[config.mk]
export PLATFORM = ihp-sg13g2
export DESIGN_NAME = i2c_arbiter
export DESIGN_NICKNAME = d
export VERILOG_FILES = /design/src/rtl/i2c_pkg.sv /design/src/rtl/rr_pick.sv /design/src/rtl/i2c_arbiter.sv
export SDC_FILE = /design/constraint.sdc
export NUM_CORES = 1
export LEC_CHECK = 0
export ABC_AREA = 1
export BUFFER_PORTS_ARGS = -buffer_cell sg13g2_buf_4
export CORE_ASPECT_RATIO = 1.5
export CORE_UTILIZATION = 24
export CTS_CLUSTER_DIAMETER = 60
export DETAILED_ROUTE_END_ITERATION = 16
export GPL_ROUTABILITY_DRIVEN = 0
export GPL_TIMING_DRIVEN = 0
export PLACE_DENSITY = 0.59
export SLEW_MARGIN = 0
export SYNTH_ARGS = -nofsm -noshare
export SYNTH_HDL_FRONTEND = slang
export SYNTH_SLANG_ARGS = --single-unit
[constraint.sdc]
create_clock -name clk -period 1.7 [get_ports clk]
set_input_delay 0.085 -clock clk [delete_from_list [all_inputs] [get_ports clk]]
set_output_delay 0.085 -clock clk [all_outputs]
set_load 0.01 [all_outputs]
[src/rtl/i2c_pkg.sv]
// Shared I2C definitions: field widths and arbiter state encodings, also
// used by the I2C controller and the sensor clients.
package i2c_pkg;

  localparam int ADDR_W = 8;
  localparam int DATA_W = 8;
  localparam int LEN_W  = 5;

  localparam logic [1:0] S_IDLE  = 2'd0;
  localparam logic [1:0] S_OWNED = 2'd1;
  localparam logic [1:0] S_BUSY  = 2'd2;

endpackage

[src/rtl/rr_pick.sv]
// Round-robin priority selector: returns a one-hot grant for the first
// requester found searching upward from the client after 'last'.
module rr_pick #(
  parameter int N  = 2,
  parameter int LW = 1
) (
  input  logic [N-1:0]  req,
  input  logic [LW-1:0] last,
  output logic [N-1:0]  gnt
);

  logic          found;
  logic [LW-1:0] idx;

  // Walk the clients in rotated order and keep only the first one requesting
  always_comb begin
    gnt   = '0;
    found = 1'b0;
    idx   = '0;
    for (int k = 1; k <= N; k++) begin
      idx = LW'((int'(last) + k) % N);
      if (!found && req[idx]) begin
        gnt[idx] = 1'b1;
        found    = 1'b1;
      end
    end
  end

endmodule

[src/rtl/i2c_arbiter.sv]
// Multi-client arbiter in front of a single I2C controller. One client owns
// the controller at a time; ownership is held across a whole transaction and
// can be revoked only by the strobe-count timeout or reset.
module i2c_arbiter
  import i2c_pkg::*;
#(
  parameter int N       = 2,
  parameter int TIMEOUT = 4095
) (
  input  logic                clk,
  input  logic                rstn,
  input  logic [N-1:0]        c_req,
  output logic [N-1:0]        c_gnt,
  output logic [N-1:0]        c_strobe,
  input  logic [N-1:0]        c_enable,
  input  logic [N-1:0]        c_reg_rdwr,
  input  logic [N*ADDR_W-1:0] c_reg_addr,
  input  logic [N*DATA_W-1:0] c_reg_wrdata,
  input  logic [N*LEN_W-1:0]  c_reg_len,
  output logic [N-1:0]        c_done,
  output logic [N-1:0]        c_rd_done,
  output logic [N-1:0]        c_ack,
  output logic [DATA_W-1:0]   c_rddata,
  input  logic                i2c_strobe,
  input  logic                i2c_done,
  input  logic                i2c_rd_done,
  input  logic                i2c_ack,
  input  logic [DATA_W-1:0]   i2c_reg_rddata,
  output logic                i2c_enable,
  output logic                i2c_reg_rdwr,
  output logic [ADDR_W-1:0]   i2c_reg_addr,
  output logic [DATA_W-1:0]   i2c_reg_wrdata,
  output logic [LEN_W-1:0]    i2c_reg_len,
  output logic                timeout_err,
  output logic                busy
);

  localparam int LW = (N > 1) ? $clog2(N) : 1;
  localparam int CW = $clog2(TIMEOUT + 1);

  logic [1:0]    state;
  logic [LW-1:0] last_owner;
  logic [LW-1:0] owner_idx;
  logic [CW-1:0] cnt;
  logic [N-1:0]  pick;

  rr_pick #(.N(N), .LW(LW)) u_pick (
    .req  (c_req),
    .last (last_owner),
    .gnt  (pick)
  );

  // Decode the one-hot grant into an index for per-owner bit selects
  always_comb begin
    owner_idx = '0;
    for (int i = 0; i < N; i++) begin
      if (c_gnt[i]) owner_idx = LW'(i);
    end
  end

  // Ownership state machine with strobe-counted timeout on stuck transactions
  always_ff @(posedge clk) begin
    if (!rstn) begin
      state       <= S_IDLE;
      c_gnt       <= '0;
      last_owner  <= LW'(N - 1);
      cnt         <= '0;
      timeout_err <= 1'b0;
    end else begin
      timeout_err <= 1'b0;
      case (state)
        S_IDLE: begin
          if (|c_req) begin
            c_gnt <= pick;
            state <= S_OWNED;
          end
        end
        S_OWNED: begin
          if (c_enable[owner_idx] && i2c_strobe) begin
            state <= S_BUSY;
            cnt   <= '0;
          end else if (!c_req[owner_idx]) begin
            state      <= S_IDLE;
            c_gnt      <= '0;
            last_owner <= owner_idx;
          end
        end
        S_BUSY: begin
          if (i2c_strobe) begin
            if (i2c_done) begin
              if (c_req[owner_idx]) begin
                state <= S_OWNED;
              end else begin
                state      <= S_IDLE;
                c_gnt      <= '0;
                last_owner <= owner_idx;
              end
            end else if (cnt == CW'(TIMEOUT - 1)) begin
              state       <= S_IDLE;
              c_gnt       <= '0;
              last_owner  <= owner_idx;
              timeout_err <= 1'b1;
              cnt         <= cnt + 1'b1;
            end else begin
              cnt <= cnt + 1'b1;
            end
          end
        end
        default: begin
          state <= S_IDLE;
          c_gnt <= '0;
        end
      endcase
    end
  end

  // Forward only the owner's request fields; everything reads zero with no owner
  always_comb begin
    i2c_enable     = 1'b0;
    i2c_reg_rdwr   = 1'b0;
    i2c_reg_addr   = '0;
    i2c_reg_wrdata = '0;
    i2c_reg_len    = '0;
    for (int i = 0; i < N; i++) begin
      if (c_gnt[i]) begin
        i2c_enable     = c_enable[i];
        i2c_reg_rdwr   = c_reg_rdwr[i];
        i2c_reg_addr   = c_reg_addr[ADDR_W*i +: ADDR_W];
        i2c_reg_wrdata = c_reg_wrdata[DATA_W*i +: DATA_W];
        i2c_reg_len    = c_reg_len[LEN_W*i +: LEN_W];
      end
    end
  end

  assign c_strobe  = c_gnt & {N{i2c_strobe}};
  assign c_done    = c_gnt & {N{i2c_done}};
  assign c_rd_done = c_gnt & {N{i2c_rd_done}};
  assign c_ack     = c_gnt & {N{i2c_ack}};
  assign c_rddata  = i2c_reg_rddata;
  assign busy      = (state == S_BUSY);

endmodule

==> results of run 1 <==
==> flip-flops by register name, summed over array words and instances (netlist names) <==
name	cells
state	2
cnt	12
c_gnt	2
last_owner	1
timeout_err	1
==> synth_stat cells <==
cell	n	area, um2
nand3_1	6	54.4
nor3_1	8	72.6
nand2b_1	4	36.3
nor2b_1	7	63.5
nand3b_1	2	25.4
o21ai_1	27	245
a21oi_1	12	109
inv_1	45	245
nand2_2	6	65.3
a22oi_1	2	21.7
and2_1	3	27.2
tiehi	1	7.26
nor2_1	21	152
buf_2	1	9.07
dfrbpq_1	18	882
buf_1	13	94.3
nand2_1	56	406
nor2_2	5	54.4
nand4_1	1	10.9
nand2b_2	1	14.5
nor4_1	1	10.9
inv_4	4	43.5
==> cell type report <==
cell class / instances / share of cell area [%]
Timing Repair Buffer: 102 / 33.5
Multi-Input combinational cell: 162 / 31.9
Sequential cell: 18 / 20.5
Inverter: 49 / 6.72
Tie cell: 18 / 3.04
Buffer: 14 / 2.41
Clock buffer: 5 / 1.69
Clock inverter: 2 / 0.253
==> through the flow <==
step / hold slack [ns] / power, mW
2_1_floorplan: 0.171 / 0.758
3_3_place_gp: 0.262 / 0.979
3_5_place_dp: 0.260 / 0.989
4_1_cts: 0.0569 / 1.21
5_1_grt: 0.0463 / 1.26
6_report: 0.0636 / 1.19
==> worst max-delay path, stage by stage, from the launching register on <==
cell and delay (ns):
dfrbpq_1 0.20, buf_1 0.17, nand2_1 0.16, buf_1 0.13, buf_1 0.16, o21ai_1 0.14, buf_4 0.13
==> kinds of logic after synthesis <==
logic type | after synthesis | share of synthesized area [%]
AOI/OAI and AO/OA | 41 | 14.2
buffers and inverters | 63 | 14.8
DFF | 18 | 33.3
other | 1 | 0.274
and+or+nand+nor | 121 | 37.5
==> path summary, 6_finish.rpt <==
path	start	slack (ns)	end	cells past startpoint
worst min register to register	cnt[5]	0.29	cnt[5]	2
worst min-delay path	rstn	0.06	c_gnt[1]	3
worst max-delay path	c_gnt[0]	0.34	i2c_reg_addr[2]	6
worst max register to register	cnt[0]	0.56	cnt[9]	10
==> metal layers <==
layer,vias to the layer above,wire length (um)
Metal1,987,-
Metal3,12,4160
Metal4,0,37
Metal2,739,3810
Metal5,-,0
==> where the power goes <==
part,internal (mW),total [mW],switching (mW)
Combinational,0.204,0.385,0.181
Clock,0.111,0.212,0.100
Sequential,0.588,0.596,0.00852
==> placed cells by master (no fill, tap or decap) <==
| cell type | Yosys | routed |
|---|---|---|
| nor2b_1 | 7 | 7 |
| a22oi_1 | 2 | 2 |
| o21ai_1 | 27 | 27 |
| nor3_1 | 8 | 8 |
| nand2b_2 | 1 | 1 |
| and2_1 | 3 | 3 |
| inv_4 | 4 | 4 |
| nand3b_1 | 2 | 2 |
| nor4_1 | 1 | 1 |
| nand2_2 | 6 | 6 |
| tiehi | 1 | 18 |
| a21oi_1 | 12 | 12 |
| inv_1 | 45 | 47 |
| nand4_1 | 1 | 1 |
| nand2b_1 | 4 | 4 |
| nand3_1 | 6 | 6 |
| nor2_1 | 21 | 21 |
| dfrbpq_1 | 18 | 18 |
| nand2_1 | 56 | 56 |
| nor2_2 | 5 | 5 |
| buf_4 | 0 | 101 |
| buf_2 | 1 | 1 |
| buf_1 | 13 | 19 |
==> results_dict.tcl, run 1 <==
set metrics [dict create \
    dieArea_um2 19800 \
    grt_use_total_pct 5.32 \
    multi_input_area_um2 1370 \
    grt_setup_unrepaired "no" \
    clock-sinks 18 \
    finish.utilization_pct 40.3 \
    ios 105 \
    tritoncts "built" \
    metal3_usage_pct 9.01 \
    yosys_warnings 1 \
    coreArea_um2 10700 \
    grt_pass1_wl_um 11500 \
    viasPerCell 4.70 \
    hold_viol_final 0 \
    cts_root_buf "buf_4" \
    cp-start-kind "flop" \
    die-height_um 164 \
    max_cap_violations 0 \
    via_count 1738 \
    placed_area_um2 4210 \
    dp.cells 363 \
    clockBufferDepth 2 \
    fmax_ghz 0.736 \
    ant_nets 0 \
    initial_utilization_pct 24.9 \
    hold_path_class "primary input to flop" \
    p_leak_nw 423 \
    fin_tns_setup_ns 0 \
    final_cells 370 \
    period_needed_ns 1.36 \
    worstSetupPathType "flop to primary output" \
    final.fill_count 706 \
    required_ns 1.62 \
    hpwl_um 7190 \
    drt-total-wl_um 8010 \
    setup_viol 0 \
    synth_seq_cells 18 \
    grt_pass1_vias 1634 \
    dp_slack_ns 0.536 \
    antenna_found_initial 0 \
    skew_ns 0.00415 \
    grtUsagemetal2_pct 12.6 \
    hold_buffers 0 \
    drc 0 \
    cts_made_buffers 5 \
    antenna_cells 0 \
    drv_fanout 0 \
    yosysSeqAreaShare_pct 33.3 \
    synth_cell_types 22 \
    ff_latch_area_um2 882 \
    rows 33 \
    syn_area_per_cell_um2 10.9 \
    setup_ws_ns 0.341 \
    grt-ovfl-total 0 \
    first_pass_iters 4 \
    drt_iter0_drc 98 \
    tightest_slew_ns 0.207 \
    synthCells 244 \
    grt_max_degree 9 \
    die_x_um 121 \
    final_area_um2 4290 \
    critPathArrivalTime_ns 1.27 \
    clk_pin_slew_ns 0.04 \
    cts.htree.levels 2 \
    top_usage_layer "Metal2" \
    crit_fanout 8 \
    port_buffers 96 \
    powerDensity_nw_per_um2 278 \
    end_kind "primary output" \
    gr-usage-metal4_pct 0 \
    ctsResizeCount 0 \
    outcome "finished, final reports clean" \
    synth_area_um2 2650 \
    drive_above_1_share_pct 31.9 \
    syn2layout_area_growth_pct 62.0 \
    clock_latency_ns 0.19 \
    wl_per_cell_um 21.6 \
    fin_crit_sh_pct 79.9 \
    cts_setup_buffers 0 \
    layout.nets 432 \
    slew_violations 0 \
    irDropWorstVdd_uv 4310 \
    tap-cell-count 0 \
    timing.slew.headroom_pct 91.8 \
]
No activity file was read; power rests on OpenSTA's default activity.
==> inputs of run 2 (changes only) <==
--- a/config.mk
+++ b/config.mk
@@ -5,7 +5,7 @@
 export SDC_FILE = /design/constraint.sdc
 export NUM_CORES = 1
 export LEC_CHECK = 0
-export ABC_AREA = 1
+export ABC_AREA = 0
 export BUFFER_PORTS_ARGS = -buffer_cell sg13g2_buf_4
 export CORE_ASPECT_RATIO = 1.5
 export CORE_UTILIZATION = 24
@@ -13,7 +13,7 @@
 export DETAILED_ROUTE_END_ITERATION = 16
 export GPL_ROUTABILITY_DRIVEN = 0
 export GPL_TIMING_DRIVEN = 0
-export PLACE_DENSITY = 0.59
+export PLACE_DENSITY = 0.61
 export SLEW_MARGIN = 0
 export SYNTH_ARGS = -nofsm -noshare
 export SYNTH_HDL_FRONTEND = slang
==> constraint.sdc (replaced) <==
create_clock -name clk -period 1.2 [get_ports clk]
set_input_delay 0.06 -clock clk [delete_from_list [all_inputs] [get_ports clk]]
set_output_delay 0.06 -clock clk [all_outputs]
set_load 0.01 [all_outputs]
==> run 2 against run 1 <==
Effect of this change: area after synthesis decreased by 2.3%; clock power increased by 42%; sequential power increased by 40%; combinational power increased by 25%; flip-flop and latch count unchanged; via count increased by 0.46%; critical endpoint is now c_gnt[1]; utilization increased by 3.0 points; sequential share of layout area decreased by 0.95 points; largest cell class unchanged; cell count decreased by 7.0%; critical path type is now flop to flop; worst setup slack got worse by 0.28 ns.
==> results_dict.tcl, run 2 <==
set metrics [dict create \
    outcome "finished, final reports clean" \
    synthTopCellsByArea "dfrbpq_1 (34%), a22oi_1 (10%), inv_1 (6.3%), o21ai_1 (4.9%), buf_1 (4.5%)" \
    viasPerCell 5.08 \
    fmax_ghz 0.880 \
    synth_compound_gate_area_share_pct 21.6 \
    yosysTopAreaCellShare_pct 34.1 \
    via_count 1746 \
    cts_made_buffers 5 \
    drc 0 \
    drive_above_1_share_pct 39.2 \
    grt_use_total_pct 5.69 \
    drv_fanout 0 \
    crit_fanout 4 \
    synth_cell_types 30 \
    setup_ws_ns 0.0642 \
    grt_max_degree 9 \
    powerDensity_nw_per_um2 354 \
    skew_ns 0.00325 \
    ff_latch_area_um2 894 \
    cp-start-kind "flop" \
    yosys.area.top_type "dfrbpq_1" \
    die-height_um 162 \
    p_leak_nw 407 \
    finalHoldWorstSlack_ns 0.0771 \
    drt_iter0_drc 120 \
    yosysSeqAreaShare_pct 34.1 \
    first_pass_iters 4 \
    required_ns 1.27 \
    timing.slew.headroom_pct 91.3 \
    largest_reg_flops 12 \
    syn2layout_area_growth_pct 76.4 \
    critPathArrivalTime_ns 1.21 \
    tightest_slew_ns 0.218 \
    synth_mux_area_share_pct 3.51 \
    top_regs "cnt: 12 flops, c_gnt: 2 flops, state: 2 flops" \
    setup_viol 0 \
    cts.htree.levels 2 \
    top_layer "Metal4" \
    tap-cell-count 0 \
    metal2Wirelength_um 4070 \
    layout_commonest_cell "buf_4" \
    antenna_cells 0 \
    fin_crit_sh_pct 94.6 \
    antenna_found_initial 0 \
    worstSetupPathType "flop to flop" \
    rows 33 \
    clockBufferDepth 2 \
    synth_area_um2 2590 \
    ys_top_cells_by_count "inv_1 (30), a22oi_1 (24), dfrbpq_1 (18)" \
    dr_wl_metal3_um 4200 \
    grt_pass1_vias 1682 \
    hold_viol_final 0 \
    hold_buffers 0 \
    hold_path_class "primary input to flop" \
    period_needed_ns 1.14 \
    yosys_warnings 1 \
    end_kind "flop" \
    die_x_um 120 \
    yosys.area_share.simple_pct 25.9 \
    multi_input_area_um2 1400 \
    layout.nets 406 \
    ios 105 \
    dp.cells 322 \
    grt_setup_unrepaired "yes" \
    synthCells 200 \
    drt-total-wl_um 8390 \
    final_cells 344 \
    synth_comb_area_leader "simple AND/OR/NAND/NOR gates" \
    ant_nets 0 \
    finish.utilization_pct 43.3 \
    grt-ovfl-total 0 \
    yosys.cell_count.top_type "inv_1" \
    slew_violations 0 \
    wl_per_cell_um 24.4 \
    grt_pass1_wl_um 12100 \
    ys.flop_type "dfrbpq_1" \
    clk_pin_slew_ns 0.04 \
    tritoncts "built" \
    dieArea_um2 19400 \
    clock_latency_ns 0.19 \
    report.power.total_mw 1.62 \
    cts_root_buf "buf_4" \
    synth_xor_xnor_area_share_pct 2.80 \
    max_cap_violations 0 \
    mostFrequentLayoutCells "buf_4 (103), inv_1 (32), buf_1 (26), a22oi_1 (24), tiehi (18)" \
    port_buffers 95 \
    dp_slack_ns -0.200 \
    irDropWorstVdd_uv 2900 \
    dr_wl_metal4_um 124 \
    clock-sinks 18 \
    syn_area_per_cell_um2 12.9 \
    final.fill_count 682 \
    coreArea_um2 10500 \
    top_register "cnt" \
    hpwl_um 7260 \
    synth_seq_cells 18 \
    initial_utilization_pct 24.6 \
]
## run 2: cell count changes in the layout (fill, tap and decap cells not counted), moves of 8 or more
cell	change
a22oi_1	+22
and2_1	+9
buf_8	+10
inv_1	-15
nand2_1	-44
nor2_1	-12
nor3_1	-8
o21ai_1	-13
## run 2: power by group
group          total, mW  internal, mW  switching [mW]
combinational      0.482         0.292           0.190
clock              0.300         0.158           0.142
sequential         0.835         0.825         0.00977
total               1.62          1.27           0.342
## run 2: layout make-up
cell class	count	area share [%]
plain buffers	19	4.93
clock buffers	5	1.59
clock inverters	2	0.238
inverters	30	3.58
multi-input cells	132	30.7
flip-flops and latches	18	19.6
tie cells	18	2.86
repair buffers	120	36.5
## run 2: what timing repair did
item / 4_1_cts / 5_1_grt
setup buffers: 7 / 8
gates resized for setup: 24 / 16
endpoints found under the hold margin: 0 / 0
pin swaps: 4 / 10
setup endpoints to repair: 37 / 29
## run 2: worst max-delay path, cell delays in order, from the launching register on
cell and delay, ns:
dfrbpq_2 0.20, nand4_1 0.19, nor4_2 0.24, a21oi_2 0.13, nor2_2 0.08, mux2_1 0.17
## run 2: logic make-up after synthesis
kind of cell,count (synthesis)
flip-flops,18
AND/OR/NAND/NOR,69
other,1
AO/OA/AOI/OAI,53
multiplexers,5
buffers and inverters,49
XOR/XNOR,5
## run 2: final timing paths
check	start	to	slack, ns	depth (start not counted)
max reg2reg	cnt[9]	c_gnt[1]	0.06	5
min	rstn	timeout_err	0.08	2
min reg2reg	cnt[9]	cnt[9]	0.32	2
max	cnt[9]	c_gnt[1]	0.06	5
## run 2: metrics by stage
step	setup TNS (ns)	instance area [um2]
2_1_floorplan	0	2710
3_3_place_gp	-0.0634	4090
3_5_place_dp	-3.92	4160
4_1_cts	0	4420
5_1_grt	-0.112	4570
6_report	0	4570
## run 2: layer usage
layer / vias to the layer above / global-route usage [%]
Metal5: - / 0
Metal1: 959 / -
Metal3: 22 / 9.52
Metal2: 765 / 13.7
Metal4: 0 / 0
==> inputs of run 3 (changes only) <==
--- a/config.mk
+++ b/config.mk
@@ -6,14 +6,15 @@
 export NUM_CORES = 1
 export LEC_CHECK = 0
 export ABC_AREA = 0
-export BUFFER_PORTS_ARGS = -buffer_cell sg13g2_buf_4
 export CORE_ASPECT_RATIO = 1.5
 export CORE_UTILIZATION = 24
 export CTS_CLUSTER_DIAMETER = 60
 export DETAILED_ROUTE_END_ITERATION = 16
+export DONT_BUFFER_PORTS = 1
 export GPL_ROUTABILITY_DRIVEN = 0
 export GPL_TIMING_DRIVEN = 0
-export PLACE_DENSITY = 0.61
+export PLACE_DENSITY = 0.49
+export RECOVER_POWER = 50
 export SLEW_MARGIN = 0
 export SYNTH_ARGS = -nofsm -noshare
 export SYNTH_HDL_FRONTEND = slang
==> run 3 against run 2 <==
Effect of this change: combinational power is 49% lower; die area stayed put; sequential power hardly changed; utilization is 14 points lower.
==> results_dict.tcl, run 3 (synthesis results as in run 2) <==
set metrics [dict create \
    critPathArrivalTime_ns 1.06 \
    cp-start-kind "flop" \
    grt_pass1_wl_um 9300 \
    hpwl_um 5540 \
    cp_slowest_cell "dfrbpq_2" \
    tap-cell-count 0 \
    largest_reg_flops 12 \
    crit_fanout 8 \
    fin_tns_setup_ns 0 \
    clockBufferDepth 2 \
    tightest_slew_ns 0.196 \
    wl_per_cell_um 26.9 \
    grt_use_total_pct 4.30 \
    syn2layout_area_growth_pct 19.3 \
    period_needed_ns 1.12 \
    cts_root_buf "buf_4" \
    required_ns 1.14 \
    grt_setup_unrepaired "no" \
    coreArea_um2 10500 \
    clk_pin_slew_ns 0.04 \
    ios 105 \
    fmax_ghz 0.897 \
    r2r-end "state[0]" \
    max_cap_violations 0 \
    worst_path_most_repeated_cell "buf_8" \
    top_regs "cnt: 12 flops, c_gnt: 2 flops, state: 2 flops" \
    viasPerCell 5.74 \
    drc 0 \
    cts_made_buffers 5 \
    dieArea_um2 19400 \
    powerDensity_nw_per_um2 448 \
    slew_violations 0 \
    crit_family "buffers and inverters" \
    skew_ns 0.00241 \
    final.fill_count 746 \
    ff2ff_setup_slack_ns 0.09 \
    dp_slack_ns -0.175 \
    hold_path_class "primary input to flop" \
    setup_ws_ns 0.0848 \
    p_leak_nw 472 \
    cts.htree.levels 2 \
    final_cells 247 \
    grt_max_degree 11 \
    hold_depth 2 \
    max_stage_delay_ns 0.19 \
    finish.utilization_pct 29.3 \
    first_pass_iters 4 \
    fin_crit_sh_pct 92.9 \
    die-height_um 162 \
    worstSetupPathType "flop to primary output" \
    die_x_um 120 \
    layout.nets 309 \
    min_to "timeout_err" \
    final_area_um2 3090 \
    finalHoldWorstSlack_ns 0.0214 \
    hold_buffers 0 \
    rows 33 \
    via_count 1419 \
    end_kind "primary output" \
    hold_viol_final 0 \
    outcome "finished, final reports clean" \
    report.power.total_mw 1.38 \
    mostFrequentLayoutCells "inv_1 (27), buf_1 (27), a22oi_1 (24), tiehi (18), o21ai_1 (14)" \
    reg2reg_from "cnt[8]" \
    setup_viol 0 \
    placed_area_um2 2780 \
    clock_latency_ns 0.19 \
    ant_nets 0 \
    cp_cell_sequence "buf_1 > buf_8 > buf_8 > buf_8 > buf_2 > buf_4 > a22oi_1 > inv_2" \
    port_buffers 0 \
    reg2reg_depth 5 \
    tritoncts "built" \
    critPathBufInv 7 \
    antenna_found_initial 0 \
    drive_above_1_share_pct 17.4 \
    hold_path.startpoint "i2c_done" \
    clock-sinks 18 \
    antenna_cells 0 \
    drt_iter0_drc 71 \
    grt-ovfl-total 0 \
    drv_fanout 0 \
    drt-total-wl_um 6650 \
    dp.cells 226 \
    top_register "cnt" \
    grt_pass1_vias 1312 \
    initial_utilization_pct 24.6 \
    timing.slew.headroom_pct 92.2 \
    irDropWorstVdd_uv 2170 \
]
-- run 3: cell count changes in the layout (fill, tap and decap cells not counted) --
cell / before / now
buf_4: 103 / 7
buf_8: 10 / 4
inv_1: 32 / 27
inv_2: 0 / 5
buf_2: 5 / 9
buf_1: 26 / 27
mux2_1: 4 / 5
mux2_2: 1 / 0
nand2b_1: 3 / 2
nand2b_2: 0 / 1
or2_1: 2 / 1
or2_2: 0 / 1
-- run 3: power by group --
part	internal (mW)	switching, mW	total [mW]
Combinational	0.104	0.141	0.245
Clock	0.158	0.144	0.303
Sequential	0.825	0.0104	0.836
-- run 3: area by class of cell --
| type | instances | area (um2) | share of cell area (%) |
|---|---|---|---|
| Multi-Input combinational cell | 132 | 1410 | 45.6 |
| Sequential cell | 18 | 894 | 28.9 |
| Timing Repair Buffer | 23 | 240 | 7.75 |
| Inverter | 30 | 172 | 5.58 |
| Buffer | 19 | 161 | 5.23 |
| Tie cell | 18 | 131 | 4.23 |
| Clock buffer | 5 | 72.6 | 2.35 |
| Clock inverter | 2 | 10.9 | 0.352 |
-- run 3: worst register-to-register path, stage delays in order (launching register included) --
cell      delay (ns)
dfrbpq_2        0.20
nand4_1         0.18
nor4_2          0.23
a21oi_2         0.13
or3_1           0.18
a21oi_2         0.07
-- run 3: timing repair --
action	in CTS	in global routing
gates resized for setup	18	17
pin swaps	4	8
setup buffers	6	7
setup endpoints to repair	37	31
-- run 3: worst max-delay path by stage --
stage,from,endpoint,depth (start not counted)
after global placement,state[1],cnt[10],5
after floorplan,cnt[4],c_gnt[1],5
after detailed placement,state[0],cnt[3],7
final,c_gnt[1],i2c_reg_wrdata[5],8
after global routing,state[0],cnt[5],8
after CTS,c_gnt[1],i2c_reg_wrdata[5],8
-- run 3: per-layer routing --
layer,vias to the layer above,wire [um],global-route usage [%]
Metal5,-,0,0
Metal4,0,123,0
Metal3,32,3420,7.37
Metal2,623,3110,10.1
Metal1,764,-,-
